===== src/rtl/lsu_pkg.sv =====
// rtl/lsu_pkg.sv - shared encodings for the load/store issue controller
package lsu_pkg;

  typedef enum logic [2:0] {
    ST_IDLE  = 3'd0,
    ST_ISSUE = 3'd1,
    ST_WAIT  = 3'd2,
    ST_RESP  = 3'd3,
    ST_ERR   = 3'd4
  } lsu_state_e;

  localparam logic [1:0] OP_MODE1_LOAD  = 2'b00;
  localparam logic [1:0] OP_MODE1_STORE = 2'b01;

  localparam logic [2:0] OP_MODE2_B  = 3'b000;
  localparam logic [2:0] OP_MODE2_H  = 3'b010;
  localparam logic [2:0] OP_MODE2_W  = 3'b100;
  localparam logic [2:0] OP_MODE2_BU = 3'b001;
  localparam logic [2:0] OP_MODE2_HU = 3'b011;

  localparam logic [2:0] FUNCT3_B  = 3'b000;
  localparam logic [2:0] FUNCT3_H  = 3'b001;
  localparam logic [2:0] FUNCT3_W  = 3'b010;
  localparam logic [2:0] FUNCT3_BU = 3'b100;
  localparam logic [2:0] FUNCT3_HU = 3'b101;

  localparam logic [1:0] SIZE_B = 2'd0;
  localparam logic [1:0] SIZE_H = 2'd1;
  localparam logic [1:0] SIZE_W = 2'd2;

endpackage


===== src/rtl/lsu_funct3_decode.sv =====
// rtl/lsu_funct3_decode.sv - maps RISC-V funct3 to RAM width code, size and legality
module lsu_funct3_decode
  import lsu_pkg::*;
(
  input  logic       is_store_i,
  input  logic [2:0] funct3_i,
  output logic [2:0] op_mode2_o,
  output logic [1:0] size_o,
  output logic       illegal_o
);

  // Stores only know the signed widths; unsigned variants are load-only
  always_comb begin
    op_mode2_o = OP_MODE2_B;
    size_o     = SIZE_B;
    illegal_o  = 1'b0;
    unique case (funct3_i)
      FUNCT3_B:  begin op_mode2_o = OP_MODE2_B;  size_o = SIZE_B; end
      FUNCT3_H:  begin op_mode2_o = OP_MODE2_H;  size_o = SIZE_H; end
      FUNCT3_W:  begin op_mode2_o = OP_MODE2_W;  size_o = SIZE_W; end
      FUNCT3_BU: begin op_mode2_o = OP_MODE2_BU; size_o = SIZE_B; illegal_o = is_store_i; end
      FUNCT3_HU: begin op_mode2_o = OP_MODE2_HU; size_o = SIZE_H; illegal_o = is_store_i; end
      default:   illegal_o = 1'b1;
    endcase
  end

endmodule


===== src/rtl/lsu_issue_ctrl.sv =====
// rtl/lsu_issue_ctrl.sv - single-outstanding load/store issue FSM toward the data RAM (option: LSU_MISALIGN_CHECK_EN)
module lsu_issue_ctrl
  import lsu_pkg::*;
#(
  parameter int TIMEOUT_CYCLES = 16,
  parameter int CNT_W          = 8
) (
  input  logic        clk_i,
  input  logic        rst_ni,
  input  logic        in_valid_i,
  output logic        in_ready_o,
  input  logic        in_is_store_i,
  input  logic [2:0]  in_funct3_i,
  input  logic [31:0] in_base_i,
  input  logic [31:0] in_src_i,
  input  logic [31:0] in_imm_i,
  input  logic [4:0]  in_rd_i,
  output logic        mem_start_o,
  output logic [1:0]  mem_use_part_o,
  output logic [1:0]  mem_op_mode1_o,
  output logic [2:0]  mem_op_mode2_o,
  output logic [31:0] mem_op1_o,
  output logic [31:0] mem_op2_o,
  output logic [31:0] mem_imm_o,
  input  logic        mem_done_i,
  input  logic [31:0] mem_res_i,
  output logic        wb_valid_o,
  output logic [4:0]  wb_rd_o,
  output logic [31:0] wb_data_o,
  output logic        st_done_o,
  output logic        err_o
);

  lsu_state_e       state_q;
  logic [CNT_W-1:0] cnt_q;
  logic             in_ready_q, mem_start_q, wb_valid_q, st_done_q, err_q, is_store_q;
  logic [1:0]       op_mode1_q;
  logic [2:0]       op_mode2_q;
  logic [31:0]      op1_q, op2_q, imm_q, wb_data_q;
  logic [4:0]       rd_q;

  logic [2:0]       dec_mode2;
  logic [1:0]       dec_size;
  logic             dec_illegal;
  logic             misalign;

  lsu_funct3_decode u_decode (
    .is_store_i (in_is_store_i),
    .funct3_i   (in_funct3_i),
    .op_mode2_o (dec_mode2),
    .size_o     (dec_size),
    .illegal_o  (dec_illegal)
  );

`ifdef LSU_MISALIGN_CHECK_EN
  logic [31:0] ea;
  assign ea       = in_base_i + in_imm_i;
  assign misalign = ((dec_size == SIZE_H) && ea[0]) ||
                    ((dec_size == SIZE_W) && (ea[1:0] != 2'b00));
`else
  logic unused_size;
  assign unused_size = ^dec_size;
  assign misalign    = 1'b0;
`endif

  // Request sequencer: all handshake pulses are registered and last one cycle
  always_ff @(posedge clk_i or negedge rst_ni) begin
    if (!rst_ni) begin
      state_q     <= ST_IDLE;
      cnt_q       <= '0;
      in_ready_q  <= 1'b1;
      mem_start_q <= 1'b0;
      wb_valid_q  <= 1'b0;
      st_done_q   <= 1'b0;
      err_q       <= 1'b0;
      is_store_q  <= 1'b0;
      op_mode1_q  <= OP_MODE1_LOAD;
      op_mode2_q  <= OP_MODE2_B;
      op1_q       <= '0;
      op2_q       <= '0;
      imm_q       <= '0;
      rd_q        <= '0;
      wb_data_q   <= '0;
    end else begin
      mem_start_q <= 1'b0;
      wb_valid_q  <= 1'b0;
      st_done_q   <= 1'b0;
      err_q       <= 1'b0;
      unique case (state_q)
        ST_IDLE: begin
          if (in_valid_i) begin
            is_store_q <= in_is_store_i;
            op_mode1_q <= in_is_store_i ? OP_MODE1_STORE : OP_MODE1_LOAD;
            op_mode2_q <= dec_mode2;
            op1_q      <= in_base_i;
            op2_q      <= in_src_i;
            imm_q      <= in_imm_i;
            rd_q       <= in_rd_i;
            in_ready_q <= 1'b0;
            if (dec_illegal || misalign) begin
              state_q <= ST_ERR;
              err_q   <= 1'b1;
            end else begin
              state_q     <= ST_ISSUE;
              mem_start_q <= 1'b1;
            end
          end
        end
        ST_ISSUE: begin
          cnt_q   <= '0;
          state_q <= ST_WAIT;
        end
        ST_WAIT: begin
          // A done arriving on the timeout cycle is still honoured
          if (mem_done_i) begin
            state_q <= ST_RESP;
            if (is_store_q) begin
              st_done_q <= 1'b1;
            end else begin
              wb_valid_q <= 1'b1;
              wb_data_q  <= (rd_q == 5'd0) ? 32'd0 : mem_res_i;
            end
          end else if (cnt_q == CNT_W'(TIMEOUT_CYCLES - 1)) begin
            state_q <= ST_ERR;
            err_q   <= 1'b1;
          end else begin
            cnt_q <= cnt_q + 1'b1;
          end
        end
        ST_RESP, ST_ERR: begin
          state_q    <= ST_IDLE;
          in_ready_q <= 1'b1;
        end
        default: begin
          state_q    <= ST_IDLE;
          in_ready_q <= 1'b1;
        end
      endcase
    end
  end

  assign in_ready_o     = in_ready_q;
  assign mem_start_o    = mem_start_q;
  assign mem_use_part_o = 2'b00;
  assign mem_op_mode1_o = op_mode1_q;
  assign mem_op_mode2_o = op_mode2_q;
  assign mem_op1_o      = op1_q;
  assign mem_op2_o      = op2_q;
  assign mem_imm_o      = imm_q;
  assign wb_valid_o     = wb_valid_q;
  assign wb_rd_o        = rd_q;
  assign wb_data_o      = wb_data_q;
  assign st_done_o      = st_done_q;
  assign err_o          = err_q;

endmodule


===== config.mk =====
export PLATFORM = asap7
export DESIGN_NAME = lsu_issue_ctrl
export DESIGN_NICKNAME = d
export VERILOG_FILES = /design/src/rtl/lsu_pkg.sv /design/src/rtl/lsu_funct3_decode.sv /design/src/rtl/lsu_issue_ctrl.sv
export SDC_FILE = /design/constraint.sdc
export NUM_CORES = 1
export LEC_CHECK = 0
export BUFFER_PORTS_ARGS = -buffer_cell BUFx2_ASAP7_75t_R
export CORE_UTILIZATION = 46
export CORNER = TC
export DETAILED_ROUTE_END_ITERATION = 10
export PLACE_DENSITY = 0.78
export SYNTH_ARGS = -nofsm -noshare
export SYNTH_HDL_FRONTEND = slang
export SYNTH_SLANG_ARGS = --single-unit

===== constraint.sdc =====
# times in ps, capacitances in fF
create_clock -name clk_i -period 230 [get_ports clk_i]
set_input_delay 46 -clock clk_i [delete_from_list [all_inputs] [get_ports clk_i]]
set_output_delay 46 -clock clk_i [all_outputs]
set_load 2 [all_outputs]

* Word level (Yosys, flattened, before mapping)
Index checks and enable logic that the tools add are counted.
Widths: inputs -> output; s select.
** Storage, ports and cells
- Flip-flop bits (word level) :: 155
- Bits of input ports :: 141
- Output and inout bits :: 145
- Logic and storage cells :: 69
** Cells by class
- Add/subtract/negate cells :: 1
- Eq/ne operators :: 11
- Multiplexer cells :: 28
- Bitwise operators :: 2
- Reduce and logical (&&, ||, !) cells :: 12
** Operators with widths (count)
- $mux 32 :: 1
- $mux 8 :: 2
- $pmux 8 s2 :: 1
- $mux 1 :: 15
- $mux 3 :: 4
- $pmux 3 s4 :: 1
- $pmux 3 s3 :: 1
- $add 8x1->8 const B :: 1
- $eq 8x4->1 const B :: 1
- $eq 3x1->1 const B :: 2
- $eq 3x2->1 const B :: 2
- $eq 3x3->1 const B :: 2
- $logic_not 3->1 :: 2
- $ne 2x2->1 const B :: 3
- $pmux 1 s2 :: 3
- $reduce_and 2->1 :: 3
- $reduce_and 3->1 :: 2
- $logic_not 5->1 :: 1
- $reduce_or 2->1 :: 2
- $ne 3x3->1 const B :: 1
- $reduce_or 3->1 :: 1
- $not 1->1 :: 2
- $reduce_bool 2->1 :: 1

* Depth between registers and ports, before layout
Gate-level depths: netlist (run 1).
- Depth after elaboration :: 6
- Depth in mapped cells :: 6
- Mapped depth without buffers :: 5

* Cells and area by module
A second synthesis (run 1) with hierarchy kept.
** Unflattened totals
- Cell total of the unflattened synthesis :: 701
- Area, all modules :: 99.917 um^2
** Modules (own cells, without submodules)
- lsu_issue_ctrl :: instances 1, cells an instance 693, area each 99.202 um^2, sequential area each 57.999 um^2
- lsu_funct3_decode :: instances 1, cells an instance 8, area each 0.714 um^2, sequential area each 0.000 um^2

* Least setup slack after synthesis (run 1)
OpenSTA, ideal clock, no wires.
- Path type :: register to register
- Start :: reg state_q[0]
- End :: reg wb_data_q[11], in the netlist wb_data_o[11]
- Setup time :: 18.8 ps
- Arrival time :: 233.2 ps
- Data required time :: 211.2 ps
- Setup slack :: -22.0 ps
- Cell stages (with the launch flop) :: 7
- Buffers on the path :: 1
- Period minus slack after synthesis :: 252.0 ps
- Cells stage by stage :: DFFASRHQNx1 -> NAND2x2 -> OR4x2 -> INVx4 -> BUFx6f -> AND3x1 -> AO21x2
** Between the ends
- Word-level cells in the longest chain between the ends :: 2
** RTL lines
- start: declaration :: RTL line lsu_issue_ctrl.sv:34 : lsu_state_e state_q;
- start signal: assignment :: RTL line lsu_issue_ctrl.sv:69 : state_q <= ST_IDLE;
- start signal: assignment :: RTL line lsu_issue_ctrl.sv:101 : state_q <= ST_ERR;
- start signal: assignment :: RTL line lsu_issue_ctrl.sv:104 : state_q <= ST_ISSUE;
- $eq 3x2->1 :: RTL line lsu_issue_ctrl.sv:89 : unique case (state_q)
- $reduce_and 3->1 (no line)
- end signal: assignment :: RTL line lsu_issue_ctrl.sv:121 : wb_data_q <= (rd_q == 5'd0) ? 32'd0 : mem_res_i;
- end: declaration :: RTL line lsu_issue_ctrl.sv:39 : logic [31:0] op1_q, op2_q, imm_q, wb_data_q;
No other way between the ends.
A chain may end at the register's enable or synchronous reset.

* Worst setup path in the final report (run 1)
- Start :: reg state_q[0]
- End :: reg imm_q[2], in the netlist mem_imm_o[2]
** Between the ends
- Word-level cells in the longest chain between the ends :: 2
** RTL lines
- $logic_not 3->1 :: RTL line lsu_issue_ctrl.sv:89
- $reduce_and 2->1 (no line)
- end signal: assignment :: RTL line lsu_issue_ctrl.sv:97 : imm_q <= in_imm_i;
- end: declaration :: RTL line lsu_issue_ctrl.sv:39
No other way between the ends.

==> results of run 1 <==
==> repair_timing <==
item                                   in CTS  in global routing
resized for setup                           8                146
cloned                                      1                  0
setup buffers                              11                 57
pin swaps                                   6                 16
endpoints found under the hold margin     160                  0
hold buffers                              143                  0
setup endpoints to repair                 154                285
==> where the power goes <==
group / total [W] / switching (W) / internal, W
logic: 0.00233 / 0.00110 / 0.00123
clock network: 0.000687 / 0.000330 / 0.000358
registers: 0.00138 / 0.000126 / 0.00125
total: 0.00439 / 0.00156 / 0.00284
==> state kept, by name, indices dropped and copies added (netlist names) <==
register	flops
wb_rd_o	5
state_q	3
mem_imm_o	32
err_o	1
mem_start_o	1
mem_op2_o	32
in_ready_o	1
mem_op1_o	32
wb_valid_o	1
cnt_q	8
st_done_o	1
mem_op_mode2_o	3
mem_op_mode1_o	1
wb_data_o	32
==> critical path, delay by kind of cell (launching register included) <==
family | cells | cell delay [ps]
compound gates | 1 | 31
buf+inv | 1 | 29
flops | 1 | 79
simple gates | 2 | 69
==> synthesized netlist by cell type <==
cell type / count
AND2x2: 4
AND3x1: 141
AND4x1: 3
AND5x1: 2
AO21x1: 110
AO21x2: 29
AO221x1: 2
AOI211x1: 3
BUFx12f: 1
BUFx2: 27
BUFx3: 20
BUFx6f: 3
DFFASRHQNx1: 153
INVx1: 153
INVx4: 1
NAND2x1: 1
NAND2x2: 2
NAND3x1: 1
NOR2x1: 4
NOR3x1: 1
OA211x2: 2
OA21x2: 3
OAI21x1: 7
OAI22x1: 2
OR2x2: 2
OR3x1: 5
OR4x1: 5
OR4x2: 1
OR5x1: 2
TIEHIx1: 1
TIELOx1: 1
XNOR2x1: 1
==> routing by layer <==
metal  vias up  track usage  part of all wire
M1        3408            -                 -
M2        4956        0.252              0.31
M3         918        0.230              0.51
M4         173       0.0462              0.14
M5           0       0.0376             0.044
M6           0            0                 0
M7           -            0                 0
==> final cells by class <==
| class | count | area (um2) |
|---|---|---|
| Multi-Input combinational cell | 333 | 31.3 |
| Sequential cell | 153 | 58.0 |
| Inverter | 154 | 6.82 |
| Timing Repair inverter | 1 | 0.0875 |
| Tap cell | 108 | 3.15 |
| Clock buffer | 20 | 3.72 |
| Tie cell | 156 | 6.82 |
| Fill cell | 933 | 57.4 |
| Clock inverter | 12 | 1.53 |
| Timing Repair Buffer | 545 | 45.3 |
==> metrics by stage <==
stage / hold slack, ps / TNS, ps
6_report: 6.64 / -1613
4_1_cts: 2.39 / -1392
3_3_place_gp: 57.4 / -512
2_1_floorplan: 19.3 / -1266
5_1_grt: 2.59 / -2763
3_5_place_dp: 57.6 / -825
==> layout by cell type, fill, tap and decap left out, drive strengths merged <==
cell / count
AND3: 141
OA21: 3
OR3: 5
OR2: 2
AO221: 2
NAND3: 1
NOR2: 4
OAI21: 7
OAI22: 2
BUF: 565
AND5: 2
OA211: 2
XNOR2: 1
TIELO: 3
CKINVDC: 2
AO21: 139
OR4: 6
AND2: 4
NOR3: 1
DFFASRHQN: 153
AND4: 3
OR5: 2
TIEHI: 153
AOI211: 3
NAND2: 3
INV: 165
==> worst paths after layout <==
kind                                 from  cells after the start                end
min in group asynchronous          rst_ni                      4         in_ready_o
max in group asynchronous          rst_ni                      5       wb_data_o[3]
hold reg to reg                  cnt_q[4]                      1           cnt_q[4]
hold / removal             in_funct3_i[0]                      4  mem_op_mode2_o[2]
setup reg to reg               state_q[0]                      4       mem_imm_o[2]
setup / recovery               state_q[0]                      4       mem_imm_o[2]
==> cell families (layout without fill, tap and decap cells) <==
kind of cell,after synthesis,count (layout),share of synthesized area
compound gates,158,158,0.150
xor+xnor,1,1,0.00175
buf+inv,205,732,0.112
flops,153,153,0.579
other cells,2,156,0.000873
simple gates,174,174,0.157
==> flow_metrics.py, run 1 <==
metrics = {
    "global_route": {
        "grt_max_degree": 65,
        "grt_pass1_vias": 8426,
        "grt_pass1_wl_um": 4190,
        "grt.total_usage": 0.115,
        "overflow": 0,
    },
    "yosys": {
        "synth_seq_area_share": 0.579,
        "synth_warnings": 1,
        "ys_ff_latch": 153,
        "synthesis.area_um2": 100,
        "ys_top_cells_by_area": "DFFASRHQNx1, AND3x1, AO21x1, INVx1, AO21x2",
        "avgSynthCellArea_um2": 0.145,
        "yosys.area.top_type": "DFFASRHQNx1",
        "synth_top_area_frac": 0.579,
        "synth_cell_types": 32,
        "synthCells": 693,
    },
    "die": {
        "rows": 54,
        "die_y_um": 16.8,
        "chipWidth_um": 16.8,
        "core-area_um2": 214,
        "io_pins": 286,
        "start_util": 0.468,
        "die_area_um2": 281,
    },
    "critical_path": {
        "crit_path_start_kind": "flip-flop",
        "crit_type": "flip-flop to flip-flop",
        "crit_required_ps": 292,
        "end_kind": "flip-flop",
        "max_stage_delay_ps": 79,
        "worstPathArrival_ps": 312,
        "slowest_stage": "DFFASRHQNx1",
        "path_max_fanout": 33,
        "rrSetupSlack_ps": -20,
        "cp_cell_sequence": "AND3x4, NAND2x2, BUFx10, AO21x1",
    },
    "clock_network": {
        "cts.sinks": 153,
        "cts_tree": "done",
        "clock-root-buffer": "BUFx4",
        "clk_pin_slew_ps": 16,
        "htree_num_levels": 4,
        "cts_made_buffers": 17,
        "cts.path.max_buffers": 2,
        "insertion_delay_ps": 83,
    },
    "timing": {
        "slew_viol_final": 0,
        "finClkSkew_ps": 5.04,
        "worstMarginPinSlew_ps": 127,
        "setup_violations": 141,
        "setup_slack_ps": -19.9,
        "fmax_mhz": 4000,
        "relSlewSlack": 0.602,
        "fin_crit_sh": 1.09,
        "hold_viol": 0,
        "rsz0062_at_grt": "yes",
        "period_needed_ps": 250,
    },
    "placed_design": {
        "io_buffers": 282,
        "place_hpwl_um": 1840,
        "place_area_um2": 132,
        "place.gp.congestion": 0.557,
        "numPlacedInstances": 1238,
        "place_ws_ps": -12.9,
    },
    "hold_path": {
        "hold_class": "primary input to flip-flop",
    },
    "route": {
        "drtIter0Drc": 172,
        "wl_per_cell_um": 1.95,
        "routed_via_density": 6.38,
        "drc": 0,
        "ant_nets": 0,
        "route.m3.wl_um": 1460,
        "via_count": 9455,
        "wl_um": 2890,
        "wl_m2_um": 885,
        "routed-wl-m4_um": 413,
        "drt_first_pass_iters": 4,
    },
    "power": {
        "p_per_area_nw_per_um2": 28000,
        "irDropWorstVdd_uv": 8950,
        "total_power_w": 0.00439,
        "p_leak_nw": 120,
    },
    "layout": {
        "area_growth_syn_to_layout_pct": 56.3,
        "design_area_um2": 157,
        "post-route-util": 0.732,
        "instances_no_fill": 1482,
        "layout.nets": 1502,
        "num_antenna_cells": 0,
        "drive_above_1_share": 0.458,
    },
    "run": {
        "cap_violations": 0,
    },
    "run_status": {
        "status": "finished with violations",
        "violations": "setup timing",
    },
}
Note: power is estimated with default switching activity, not from simulation.
==> inputs of run 2 (changes only) <==
--- a/config.mk
+++ b/config.mk
@@ -6,10 +6,9 @@
 export NUM_CORES = 1
 export LEC_CHECK = 0
 export BUFFER_PORTS_ARGS = -buffer_cell BUFx2_ASAP7_75t_R
-export CORE_UTILIZATION = 46
+export CORE_UTILIZATION = 30
 export CORNER = TC
 export DETAILED_ROUTE_END_ITERATION = 10
-export PLACE_DENSITY = 0.78
 export SYNTH_ARGS = -nofsm -noshare
 export SYNTH_HDL_FRONTEND = slang
 export SYNTH_SLANG_ARGS = --single-unit
==> flow_metrics.py, run 2 (synthesis results as in run 1) <==
metrics = {
    "critical_path": {
        "crit_type": "flip-flop to flip-flop",
        "end_kind": "flip-flop",
        "critPathTopFamily": "flip-flops",
        "worstPathArrival_ps": 312,
        "crit_path_start_kind": "flip-flop",
        "cp_cell_sequence": "AND3x4, NAND2x2, BUFx12f, AO21x1",
        "max_stage_delay_ps": 76,
        "cp_num_buf_inv": 1,
        "slowest_stage": "DFFASRHQNx1",
        "path_max_fanout": 39,
        "crit_required_ps": 294,
    },
    "layout": {
        "num_antenna_cells": 0,
        "final_common_cell": "BUFx2",
        "final_cell_mix": "BUFx2, BUFx3, DFFASRHQNx1, TIEHIx1, INVx1",
        "area_growth_syn_to_layout_pct": 59.6,
        "layout.nets": 1521,
        "drive_above_1_share": 0.468,
        "fill_cells": 1638,
    },
    "power": {
        "comb_power_share": 0.539,
        "swShare": 0.352,
        "p_leak_nw": 124,
        "p_per_area_nw_per_um2": 27800,
        "irDropWorstVdd_uv": 7020,
        "total_power_w": 0.00445,
        "internal-power_w": 0.00288,
        "p_switching_w": 0.00157,
        "power_frac_clock": 0.152,
        "seq_power_share": 0.308,
    },
    "route": {
        "wl_per_cell_um": 1.94,
        "wl_m2_um": 1020,
        "drc": 0,
        "wl_um": 2960,
        "ant_nets": 0,
        "drt_first_pass_iters": 4,
        "drtIter0Drc": 189,
        "highest_layer": "M7",
        "routed_via_density": 6.10,
        "routed-wl-m4_um": 397,
        "route.m3.wl_um": 1390,
        "via_count": 9311,
    },
    "placed_design": {
        "place.gp.congestion": 0.569,
        "place_hpwl_um": 1960,
        "io_buffers": 282,
    },
    "die": {
        "core-area_um2": 330,
        "rows": 67,
        "die_area_um2": 411,
        "chipWidth_um": 20.3,
        "io_pins": 286,
        "die_y_um": 20.3,
        "start_util": 0.304,
    },
    "timing": {
        "finClkSkew_ps": 6.44,
        "relSlewSlack": 0.597,
        "setup_slack_ps": -17.7,
        "worstMarginPinSlew_ps": 129,
        "setup_violations": 133,
        "hold_viol": 0,
        "fmax_mhz": 4040,
        "tns_ps": -1084,
        "period_needed_ps": 248,
        "rsz0062_at_grt": "yes",
        "slew_viol_final": 0,
        "fin_crit_sh": 1.08,
    },
    "clock_network": {
        "cts.path.max_buffers": 2,
        "cts.sinks": 153,
        "clock-root-buffer": "BUFx4",
        "htree_num_levels": 4,
        "clk_pin_slew_ps": 16,
        "insertion_delay_ps": 86,
        "cts_made_buffers": 17,
        "cts_tree": "done",
    },
    "global_route": {
        "grt_pass1_vias": 8515,
        "grt.total_usage": 0.0843,
        "overflow": 0,
        "grt_pass1_wl_um": 4400,
        "grt_max_degree": 59,
    },
    "run_status": {
        "violations": "setup timing",
        "status": "finished with violations",
    },
    "hold_path": {
        "hold_class": "primary input to flip-flop",
    },
    "run": {
        "cap_violations": 0,
    },
}
[run 2: changes by cell type in the layout (fill, tap and decap cells not counted), sizes merged]
cell / change
INV: +3
BUF: +16
[run 2: power groups by stage]
| stage | Combinational (W) | Clock (W) | Sequential [W] |
|---|---|---|---|
| global placement | 0.00184 | 0 | 0.00138 |
| floorplan | 0.00124 | 0 | 0.00137 |
| CTS | 0.00214 | 0.000690 | 0.00137 |
| global route | 0.00250 | 0.000716 | 0.00139 |
| finish | 0.00240 | 0.000678 | 0.00137 |
| detailed placement | 0.00184 | 0 | 0.00139 |
[run 2: layout make-up]
cell class	instances	area (um2)	share of cell area
tie	156	6.82	0.0427
clock inverter	12	1.56	0.00975
clock buffer	20	3.59	0.0224
timing repair buffer	561	47.5	0.297
sequential	153	58.0	0.363
inverter	154	6.90	0.0431
timing repair inverter	4	0.437	0.00273
tap	134	3.91	0.0244
multi-input combinational	333	31.3	0.196
[run 2: worst reg2reg max path, delay by kind of cell, from the launching register on]
kind                   cells  stage delay (ps)
and+or+nand+nor            2               75
DFF                        1               76
buffers and inverters      1               30
AOI/OAI and AO/OA          1               47
[run 2: worst paths after layout]
| check | startpoint | endpoint | slack [ps] | cells after the start |
|---|---|---|---|---|
| worst max-delay path | state_q[1] | wb_rd_o[1] | -18 | 4 |
| worst min-delay path | in_funct3_i[1] | mem_op_mode2_o[2] | 5 | 4 |
| worst max register to register | state_q[1] | wb_rd_o[1] | -18 | 4 |
| worst min register to register | mem_op1_o[5] | mem_op1_o[5] | 69 | 2 |
| max in group asynchronous | rst_ni | wb_data_o[5] | 120 | 5 |
| min in group asynchronous | rst_ni | in_ready_o | 18 | 4 |
[run 2: per-stage QoR]
stage | cell area [um2] | utilization | hold slack, ps | cells | setup WS (ps)
floorplan | 107 | - | 19.3 | 847 | -20.0
finish | 160 | 0.485 | 5.19 | 1527 | -17.7
CTS | 155 | 0.468 | 0.660 | 1486 | -13.0
global placement | 133 | 0.402 | 56.6 | 1267 | -8.14
detailed placement | 133 | 0.402 | 58.3 | 1267 | -12.6
global route | 160 | 0.485 | 0.0185 | 1527 | -21.9
[run 2: repair_timing]
| item | CTS | global route |
|---|---|---|
| pin swaps | 28 | 30 |
| gates resized for setup | 108 | 89 |
| hold endpoints to repair | 166 | 1 |
| setup buffers | 40 | 39 |
| cloned | 5 | 2 |
| setup endpoints to repair | 234 | 287 |
| hold buffers | 142 | 1 |
[run 2: layer usage]
metal  vias to the layer above  GRT usage
M7                           -   0.000962
M6                           2          0
M5                           2     0.0275
M4                         167     0.0375
M3                         734      0.166
M2                        4961      0.183
M1                        3445          -
